===== src/rtl/chunk_add_sequencer.sv =====
// Multi-cycle W-bit add/subtract built from a single 3-bit carry-lookahead adder.
// One 3-bit chunk is processed per cycle, least significant chunk first.

module cla3 (
  input  logic [2:0] i_a,
  input  logic [2:0] i_b,
  input  logic       i_c,
  output logic [2:0] o_s,
  output logic       o_c
);
  logic [2:0] w_g;
  logic [2:0] w_p;
  logic [2:0] w_c;

  assign w_g = i_a & i_b;
  assign w_p = i_a ^ i_b;

  assign w_c[0] = i_c;
  assign w_c[1] = w_g[0] | (w_p[0] & i_c);
  assign w_c[2] = w_g[1] | (w_p[1] & w_g[0]) | (w_p[1] & w_p[0] & i_c);
  assign o_c    = w_g[2] | (w_p[2] & w_g[1]) | (w_p[2] & w_p[1] & w_g[0])
                | (w_p[2] & w_p[1] & w_p[0] & i_c);
  assign o_s    = w_p ^ w_c;
endmodule

// state | meaning
// IDLE  | waiting for start; result outputs hold the last result
// RUN   | one chunk added per cycle, busy=1
// DONE  | result valid, done=1 for this single cycle
module chunk_add_sequencer #(
  parameter  int CHUNKS = 4,
  localparam int W      = 3 * CHUNKS
) (
  input  logic         clk,
  input  logic         reset,
  input  logic         start,
  input  logic         sub,
  input  logic [W-1:0] x,
  input  logic [W-1:0] y,
  output logic         busy,
  output logic         done,
  output logic [W-1:0] sum,
  output logic         c_out,
  output logic         overflow
);
  localparam int IDX_W = (CHUNKS > 1) ? $clog2(CHUNKS) : 1;
  localparam logic [IDX_W-1:0] LAST = IDX_W'(CHUNKS - 1);

  typedef enum logic [1:0] {S_IDLE, S_RUN, S_DONE} state_t;

  state_t           r_state;
  state_t           w_next;
  logic [W-1:0]     r_x;
  logic [W-1:0]     r_y;
  logic [W-1:0]     r_sum;
  logic             r_carry;
  logic             r_ovf;
  logic [IDX_W-1:0] r_idx;
  logic             w_accept;
  logic             w_last;
  logic [2:0]       w_s;
  logic             w_c;

  assign w_accept = start && (r_state != S_RUN);
  assign w_last   = (r_idx == LAST);

  cla3 u_cla3 (
    .i_a (r_x[2:0]),
    .i_b (r_y[2:0]),
    .i_c (r_carry),
    .o_s (w_s),
    .o_c (w_c)
  );

  always_ff @(posedge clk) begin
    if (reset) r_state <= S_IDLE;
    else       r_state <= w_next;
  end

  always_comb begin
    w_next = r_state;
    busy   = 1'b0;
    done   = 1'b0;
    case (r_state)
      S_IDLE: if (start) w_next = S_RUN;
      S_RUN: begin
        busy = 1'b1;
        if (w_last) w_next = S_DONE;
      end
      S_DONE: begin
        done   = 1'b1;
        w_next = start ? S_RUN : S_IDLE;
      end
      default: w_next = S_IDLE;
    endcase
  end

  // Operands rotate and the sum shifts in from the top, so the active chunk
  // always sits in bits [2:0]; after CHUNKS steps every chunk is back in place.
  always_ff @(posedge clk) begin
    if (reset) begin
      r_x     <= '0;
      r_y     <= '0;
      r_sum   <= '0;
      r_carry <= 1'b0;
      r_ovf   <= 1'b0;
      r_idx   <= '0;
    end else if (w_accept) begin
      r_x     <= x;
      r_y     <= y ^ {W{sub}};
      r_carry <= sub;
      r_idx   <= '0;
    end else if (r_state == S_RUN) begin
      r_x     <= (r_x >> 3) | (r_x << (W - 3));
      r_y     <= (r_y >> 3) | (r_y << (W - 3));
      r_sum   <= (r_sum >> 3) | (W'(w_s) << (W - 3));
      r_carry <= w_c;
      r_idx   <= r_idx + 1'b1;
      if (w_last) r_ovf <= (r_x[2] == r_y[2]) && (w_s[2] != r_x[2]);
    end
  end

  assign sum      = r_sum;
  assign c_out    = r_carry;
  assign overflow = r_ovf;
endmodule


===== config.mk =====
export PLATFORM = ihp-sg13g2
export DESIGN_NAME = chunk_add_sequencer
export DESIGN_NICKNAME = d
export VERILOG_FILES = /design/src/rtl/chunk_add_sequencer.sv
export SDC_FILE = /design/constraint.sdc
export NUM_CORES = 1
export LEC_CHECK = 0
export ABC_AREA = 0
export CAP_MARGIN = 25
export CELL_PAD_IN_SITES_DETAIL_PLACEMENT = 2
export CELL_PAD_IN_SITES_GLOBAL_PLACEMENT = 2
export CORE_UTILIZATION = 44
export DETAILED_ROUTE_END_ITERATION = 8
export DONT_BUFFER_PORTS = 1
export PLACE_DENSITY_LB_ADDON = 0.25
export REMOVE_ABC_BUFFERS = 1
export SYNTH_ARGS = -nofsm -noshare
export SYNTH_HDL_FRONTEND = slang
export SYNTH_HIERARCHICAL = 1
export SYNTH_SLANG_ARGS = --single-unit

===== constraint.sdc =====
create_clock -name clk -period 3 [get_ports clk]
set_clock_uncertainty 0.05 [all_clocks]
set_input_delay 0.3 -clock clk [delete_from_list [all_inputs] [get_ports clk]]
set_output_delay 0.3 -clock clk [all_outputs]
set_load 0.03 [all_outputs]

==> reports/qor.txt, run 1 <==
Crit path DAT: 1.21 ns
Via-per-instance ratio: 5.56
Final Hold Slack: 0.0774 ns
Synthesized cell area: 4280 µm²
Worst slack, placed: 1.51 ns
# hold bufs at CTS: 0
Iteration-0 DRC Markers: 114
GRT Residual Overflow: 0
IO Port Bufs: 0
Setup violators final: 0
Slew HR: 0.877
Worst EP required: 2.65 ns
Area leader, netlist: dfrbpq_1
Worst vdd ir: 2.02 mV
TritonCTS Sinks: 42
Top cells by area, synth: dfrbpq_1, nor2_1, xnor2_1
Root Driver: buf_4
WL final: 7700 µm
Max-cap viol count: 0
Leakage: 298 nW
Max-fanout violation count: 0
Distinct cells, synth: 26
Min Tclk post-route: 1.56 ns
Synth Flop Type: dfrbpq_1
CP Launch Type: register
Initial antenna violation count: 0
CTS tree: built
CP max stage cell: buf_1
WL/cell: 24.9 µm
Most frequent CP cell: buf_1
HPWL Detailed: 5620 µm
Seq/Total Area, Yosys: 0.481
Cts repair resizes: 0
Synth top cells by count: nor2_1, dfrbpq_1, nand2_1, xnor2_1
Antenna Nets Post-Route: 0
Die width: 134 µm
Hold Path Class: in -> reg
Longest Clk Path Bufs: 2
RSZ-0062 raised after global routing: false
Util after Layout: 0.499
Worst path cell trace: nand2b_1, inv_2, buf_1, buf_1
Die ar.: 17900 µm²
Synth Register Bits: 42
CTS buffer count: 9
Pre-antenna DRT Iters: 4
First-pass GRT wire length: 12500 µm
Worst setup margin: 1.44 ns
FF-to-FF setup slack: 1.52 ns
Largest stage delay, worst path: 0.29 ns
Fmax achieved: 0.639 GHz
Largest net degree at the start of global routing: 55
PD cells: 258 nW/µm²
N_taps: 0
Row cnt: 25
H-tree levels: 3
Hold Fails Final Rpt: 0
Clk slew on worst S/H paths: 0.05 ns
Core ar.: 9250 µm²
Residual DRC: 0
Worst Path Max Fanout: 8
CP Class: reg -> out
Setup Buffers After CTS: 0
Status: completed
Worst slew pin tran: 0.308 ns
Ports: 44
Setup tns final: 0 ns
Share of cells above drive strength 1: 0.0387
Synth top area share: 0.481
Cells after synthesis: 263
# diodes: 0
Count leader, synth: nor2_1
Fin. max-slew vios: 0
Average instance area after synthesis: 16.3 µm²
Worst skew pair latency: 0.23 ns
Initial core utilization: 0.462
DIE HEIGHT: 134 µm
Crit share post-route: 0.522
Routed vias: 1723
Vias in the first global route: 1972
Ys Warns: 4
Gr usage total: 0.0634
Pwr Total: 1.19 mW
Nets: 334
Routability cong.: 0.481
CP Capture Type: primary output
Area growth from synthesis to layout: 7.93%
## through the flow
stage / std cells / cell area [µm²]
detailed placement: 295 / 4450
floorplan: 284 / 4370
global placement: 295 / 4450
finish: 310 / 4620
CTS: 310 / 4620
global route: 310 / 4620
## cells by family after synthesis
| family | Yosys count | share of synthesized area |
|---|---|---|
| buffers and inverters | 25 | 0.0539 |
| flip-flops | 42 | 0.481 |
| AO/OA/AOI/OAI | 33 | 0.0729 |
| other | 1 | 0.00170 |
| multiplexers | 13 | 0.0551 |
| XOR/XNOR | 18 | 0.0611 |
| AND/OR/NAND/NOR | 131 | 0.274 |
## sequential cells by signal, summed over array words and instances (netlist names)
name / count
overflow: 1
r_idx: 2
r_x: 12
sum: 12
c_out: 1
r_state: 2
r_y: 12
## critical path, delay by kind of cell (launching register included)
kind / cells / cell delay [ns]
AND/OR/NAND/NOR: 1 / 0.21
flip-flops: 1 / 0.20
buffers and inverters: 3 / 0.56
## layout make-up
cell class | count | area [µm²]
fillers | 603 | 4640
flip-flops and latches | 42 | 2060
multi-input cells | 195 | 1980
tie cells | 42 | 305
clock buffers | 9 | 131
repair buffers | 11 | 79.8
clock inverters | 6 | 32.7
inverters | 5 | 29.0
## layer usage
metal | wire length (µm) | up-vias | GRT usage
Metal5 | 0 | - | 0
Metal4 | 14 | 0 | 0
Metal3 | 3290 | 2 | 0.0934
Metal2 | 4390 | 769 | 0.169
Metal1 | - | 952 | -
## cells in the final DEF (no fill, tap or decap), types with 3 or more instances in the layout
cell type / Yosys / routed
o21ai_1: 14 / 14
tiehi: 1 / 42
buf_1: 1 / 11
mux2_1: 13 / 13
dfrbpq_1: 42 / 42
buf_4: 4 / 9
xnor2_1: 17 / 17
nor2_1: 44 / 44
inv_1: 4 / 10
nor2b_1: 3 / 3
a21oi_1: 16 / 16
nand2_1: 26 / 26
and2_1: 12 / 12
or3_1: 12 / 12
nand3b_1: 16 / 16
nor3_1: 13 / 13
## where the power goes
group / internal [mW] / switching [mW] / total (mW)
Clock: 0.116 / 0.132 / 0.248
Combinational: 0.0564 / 0.0574 / 0.114
Sequential: 0.802 / 0.0256 / 0.828
## path summary, 6_finish.rpt
| kind | start | endpoint | cells after the start |
|---|---|---|---|
| max reg2reg | r_state[0] | r_y[8] | 8 |
| min | reset | r_idx[0] | 1 |
| max | r_state[0] | busy | 4 |
| min reg2reg | r_y[7] | r_y[4] | 2 |
Power figures use the tool's default switching activity.
==> inputs of run 2 (changes only) <==
--- a/config.mk
+++ b/config.mk
@@ -9,7 +9,7 @@
 export CAP_MARGIN = 25
 export CELL_PAD_IN_SITES_DETAIL_PLACEMENT = 2
 export CELL_PAD_IN_SITES_GLOBAL_PLACEMENT = 2
-export CORE_UTILIZATION = 44
+export CORE_UTILIZATION = 37
 export DETAILED_ROUTE_END_ITERATION = 8
 export DONT_BUFFER_PORTS = 1
 export PLACE_DENSITY_LB_ADDON = 0.25
==> constraint.sdc (replaced) <==
create_clock -name clk -period 1.4 [get_ports clk]
set_clock_uncertainty 0.05 [all_clocks]
set_input_delay 0.14 -clock clk [delete_from_list [all_inputs] [get_ports clk]]
set_output_delay 0.14 -clock clk [all_outputs]
set_load 0.03 [all_outputs]
==> run 2 against run 1 <==
Against the previous run:
- the run now ends with negative hold slack unresolved
- sequential power up 110%
- clock power increased by 120%
- non-clock buffer count rose by 11
- largest cell class unchanged
- flip-flop and latch count did not move
- power rose by 120%
- core utilization decreased by 7.8 points
- via count is 1.8% higher
==> reports/qor.txt, run 2 (same netlist as run 1, synthesis figures left out) <==
IO Port Bufs: 0
Min Tclk post-route: 1.25 ns
Number of fillers in the final layout: 781
Pwr Total: 2.58 mW
Status: finished, violations left
Hold Path Class: in -> reg
Antenna Nets Post-Route: 0
Initial antenna violation count: 0
Longest Clk Path Bufs: 2
Hold Fails Final Rpt: 2
Root Driver: buf_4
Largest net degree at the start of global routing: 41
Via-per-instance ratio: 5.46
Routed vias: 1754
Pre-antenna DRT Iters: 4
CTS tree: built
Setup tns final: 0 ns
GRT Residual Overflow: 0
Core ar.: 11300 µm²
Fin. max-slew vios: 0
Initial core utilization: 0.378
PD cells: 541 nW/µm²
Residual DRC: 0
DIE HEIGHT: 143 µm
Crit share post-route: 0.895
Max-cap viol count: 0
WL/cell: 25.2 µm
HPWL Detailed: 5510 µm
RSZ-0062 raised after global routing: false
Max-fanout violation count: 0
Setup Buffers After CTS: 0
Worst EP required: 1.21 ns
Area of the multi-input gates: 1990 µm²
First-pass GRT wire length: 12600 µm
Leakage: 415 nW
Fmax achieved: 0.798 GHz
CTS buffer count: 9
N_taps: 0
Wire length on Metal2: 4330 µm
Routability cong.: 0.478
Clk slew on worst S/H paths: 0.05 ns
Row cnt: 28
Worst slew pin tran: 0.281 ns
Final Hold Slack: -0.00365 ns
WL final: 8070 µm
Area growth from synthesis to layout: 11.5%
Crit path DAT: 1.06 ns
Share of cells above drive strength 1: 0.0592
Worst vdd ir: 4.59 mV
Slew HR: 0.888
CP Launch Type: register
Metal4 WL: 69 µm
Failing checks: negative hold slack
Commonest non-fill, non-tap cell in the layout: nor2_1
Register Area: 2060 µm²
Most frequent cells in the layout: nor2_1, dfrbpq_1, tiehi
H-tree levels: 3
Nets: 345
# diodes: 0
CP Capture Type: primary output
TritonCTS Sinks: 42
Setup violators final: 0
Die ar.: 20300 µm²
Worst Path Max Fanout: 8
Vias in the first global route: 1979
CP Class: reg -> out
WL Metal3: 3670 µm
Gr usage total: 0.0562
Ports: 44
Worst skew pair latency: 0.23 ns
Iteration-0 DRC Markers: 99
Die width: 143 µm
-- run 2: power by group --
| part | internal, mW | switching [mW] |
|---|---|---|
| Clock | 0.249 | 0.289 |
| Sequential | 1.72 | 0.0489 |
| Combinational | 0.137 | 0.136 |
-- run 2: area by class of cell --
type                       count  share of cell area
inverter                       5             0.00609
multi-input combinational    195               0.417
sequential                    42               0.431
timing repair buffer          22              0.0475
clock buffer                   9              0.0274
tie                           42              0.0639
clock inverter                 6             0.00685
-- run 2: worst paths after layout --
kind / endpoint / cells past startpoint / slack (ns) / from
worst min register to register: r_y[3] / 2 / 0.25 / r_y[6]
worst min-delay path: r_y[11] / 2 / -0.004 / reset
worst max register to register: overflow / 7 / 0.15 / r_y[0]
worst max-delay path: busy / 5 / 0.15 / r_state[1]
-- run 2: through the flow --
| stage | std cells | worst slack, ns | utilization | cell area (µm²) |
|---|---|---|---|---|
| after floorplan | 284 | -0.177 | - | 4370 |
| after global placement | 297 | 0.226 | 0.397 | 4500 |
| after detailed placement | 297 | 0.158 | 0.397 | 4500 |
| after CTS | 314 | 0.0386 | 0.414 | 4700 |
| after global routing | 321 | 0.0348 | 0.421 | 4770 |
| final | 321 | 0.146 | 0.421 | 4770 |
-- run 2: routing by layer --
layer | part of all wire | track usage | up-vias
Metal5 | 0.00037 | 0 | -
Metal2 | 0.54 | 0.137 | 764
Metal1 | - | - | 973
Metal3 | 0.45 | 0.0927 | 15
Metal4 | 0.0085 | 0 | 2
-- run 2: what timing repair did --
| item | in CTS | in global routing |
|---|---|---|
| hold endpoints to repair | 30 | 4 |
| hold buffers | 2 | 2 |
| resized for setup | 0 | 1 |
| setup endpoints to repair | 0 | 1 |
-- run 2: critical path: stages, from the launching register on --
cell and delay [ns]:
dfrbpq_1 0.18, nand2b_2 0.15, inv_2 0.11, buf_2 0.14, buf_4 0.13, buf_2 0.12
==> inputs of run 3 (changes only) <==
--- a/config.mk
+++ b/config.mk
@@ -5,11 +5,11 @@
 export SDC_FILE = /design/constraint.sdc
 export NUM_CORES = 1
 export LEC_CHECK = 0
-export ABC_AREA = 0
+export ABC_AREA = 1
 export CAP_MARGIN = 25
 export CELL_PAD_IN_SITES_DETAIL_PLACEMENT = 2
 export CELL_PAD_IN_SITES_GLOBAL_PLACEMENT = 2
-export CORE_UTILIZATION = 37
+export CORE_UTILIZATION = 36
 export DETAILED_ROUTE_END_ITERATION = 8
 export DONT_BUFFER_PORTS = 1
 export PLACE_DENSITY_LB_ADDON = 0.25
==> run 3 against run 2 <==
Against the previous run:
- critical endpoint is now overflow
- the run now ends clean
- largest cell class unchanged
- largest power group unchanged
- global-route usage up 0.33 points
- non-clock buffer count rose by 3
- cell count increased by 13%
- maximum frequency up 10%
- clock power up 2%
- die area rose by 3.5%
- via count rose by 7.5%
==> reports/qor.txt, run 3 <==
Area leader, netlist: dfrbpq_1
Leakage: 422 nW
Via-per-instance ratio: 5.18
N_taps: 0
Largest family of logic cells by synthesized area: simple AND/OR/NAND/NOR gates
WL/cell: 23.8 µm
Worst vdd ir: 7.98 mV
Worst Path Max Fanout: 4
Distinct cells, synth: 21
Initial core utilization: 0.376
Count leader, synth: nand2_1
Worst slack, placed: 0.276 ns
Worst setup margin: 0.261 ns
Max-fanout violation count: 0
Clk slew on worst S/H paths: 0.05 ns
Share of cells above drive strength 1: 0.0879
Slew HR: 0.887
P_int: 2.08 mW
Routed vias: 1886
Fmax achieved: 0.878 GHz
Vias in the first global route: 2060
Min Tclk post-route: 1.14 ns
Initial antenna violation count: 0
Comb power frac: 0.106
Largest net degree at the start of global routing: 14
Row cnt: 28
Iteration-0 DRC Markers: 71
Longest Clk Path Bufs: 2
Simple-gate share of the synthesized area: 0.338
Most frequent cells in the layout: nand2_1, dfrbpq_1, tiehi
Hold Path Class: in -> reg
Crit share post-route: 0.814
Max-cap viol count: 0
Sw Share: 0.202
Area growth from synthesis to layout: 10.5%
Reg power frac: 0.684
# diodes: 0
Average instance area after synthesis: 14.5 µm²
First-pass GRT wire length: 14000 µm
Top cells by area, synth: dfrbpq_1, nand2_1, nor2_1
CTS buffer count: 9
CP Class: reg -> reg
Cells after synthesis: 300
Synthesized cell area: 4360 µm²
Synth Register Bits: 42
Status: completed
Pre-antenna DRT Iters: 4
Routability cong.: 0.466
TritonCTS Sinks: 42
Crit path DAT: 1.20 ns
Mux cell area share after synthesis: 0
GRT Residual Overflow: 0
Commonest non-fill, non-tap cell in the layout: nand2_1
CP Capture Type: register
Worst skew pair latency: 0.24 ns
PD cells: 542 nW/µm²
CTS tree: built
Synth Flop Type: dfrbpq_1
Residual DRC: 0
Die ar.: 21000 µm²
Pwr Total: 2.61 mW
Antenna Nets Post-Route: 0
Hold Fails Final Rpt: 0
Clock share of power: 0.211
H-tree levels: 3
# hold bufs at CTS: 2
WL final: 8680 µm
Die width: 145 µm
DIE HEIGHT: 145 µm
Gr usage total: 0.0594
Setup Buffers After CTS: 0
HPWL Detailed: 6720 µm
Setup violators final: 0
Post-synthesis xor/xnor area fraction: 0.0566
IO Port Bufs: 0
Root Driver: buf_4
Post-synthesis compound-gate area fraction: 0.0583
Nets: 388
Synth top area share: 0.472
Synth top cells by count: nand2_1, dfrbpq_1, nor2_1, nor2b_1, nand3_1
Net Sw Power: 527 µW
CP Launch Type: register
Cts repair resizes: 0
RSZ-0062 raised after global routing: false
Ys Warns: 4
Setup tns final: 0 ns
Ports: 44
Util after Layout: 0.416
Worst slew pin tran: 0.283 ns
Seq/Total Area, Yosys: 0.472
Fin. max-slew vios: 0
Number of fillers in the final layout: 840
Worst EP required: 1.46 ns
Core ar.: 11600 µm²
## run 3: cell types whose count changed in the layout (fill, tap and decap cells not counted), sizes merged, moves of 3 or more
cell / change
nand2: +39
nor2b: +35
nand3: +26
nand3b: -16
mux2: -13
and2: -12
inv: +12
or3: -12
nor3: -9
buf: +5
xnor2: -4
a21oi: -3
xor2: +3
## run 3: cells by family (layout without fill, tap and decap cells)
kind of cell    Yosys count  count (layout)
other cells               1              42
buf+inv                  34              57
simple gates            178             178
flops                    42              42
xor+xnor                 17              17
compound gates           28              28
## run 3: final timing paths
| path | start | endpoint | slack, ns | cells after the start |
|---|---|---|---|---|
| max | r_y[0] | overflow | 0.26 | 10 |
| min | x[7] | r_x[7] | 0.04 | 3 |
| max reg2reg | r_y[0] | overflow | 0.26 | 10 |
| min reg2reg | r_idx[1] | r_idx[1] | 0.26 | 2 |
## run 3: cell type report
cell class | instances | area, µm² | area share
Timing Repair Buffer | 25 | 218 | 0.0452
Sequential cell | 42 | 2060 | 0.427
Tie cell | 42 | 305 | 0.0633
Clock buffer | 9 | 131 | 0.0271
Inverter | 17 | 99.8 | 0.0207
Multi-Input combinational cell | 223 | 1970 | 0.410
Clock inverter | 6 | 32.7 | 0.00678
## run 3: per-layer routing
metal	vias to the layer above	wire length, µm	global-route usage
Metal4	0	143	0.00153
Metal1	1053	-	-
Metal2	814	4950	0.160
Metal5	-	0	0
Metal3	19	3580	0.0861
## run 3: power by group through the flow
| stage | logic [mW] | registers, mW | clock network (mW) |
|---|---|---|---|
| CTS | 0.281 | 1.79 | 0.574 |
| finish | 0.276 | 1.78 | 0.550 |
| floorplan | 0.197 | 1.79 | 0 |
| global route | 0.318 | 1.79 | 0.631 |
| global placement | 0.263 | 1.81 | 0 |
| detailed placement | 0.274 | 1.81 | 0 |
## run 3: per-stage QoR
| stage | hold slack [ns] | cell area [µm²] | std cells |
|---|---|---|---|
| floorplan | 0.143 | 4430 | 324 |
| global route | 0.0327 | 4820 | 364 |
| finish | 0.0414 | 4820 | 364 |
| global placement | 0.148 | 4620 | 347 |
| CTS | 0.0376 | 4820 | 364 |
| detailed placement | 0.147 | 4620 | 347 |
## run 3: worst max-delay path, cell delays in order, from the launching register on
cell	delay (ns)
dfrbpq_1	0.23
nor2_2	0.06
o21ai_1	0.15
nand2_2	0.09
nand2_2	0.05
nand2_1	0.06
nand2_1	0.07
inv_1	0.04
nor3_1	0.09
nor3_1	0.07
nor2_1	0.05
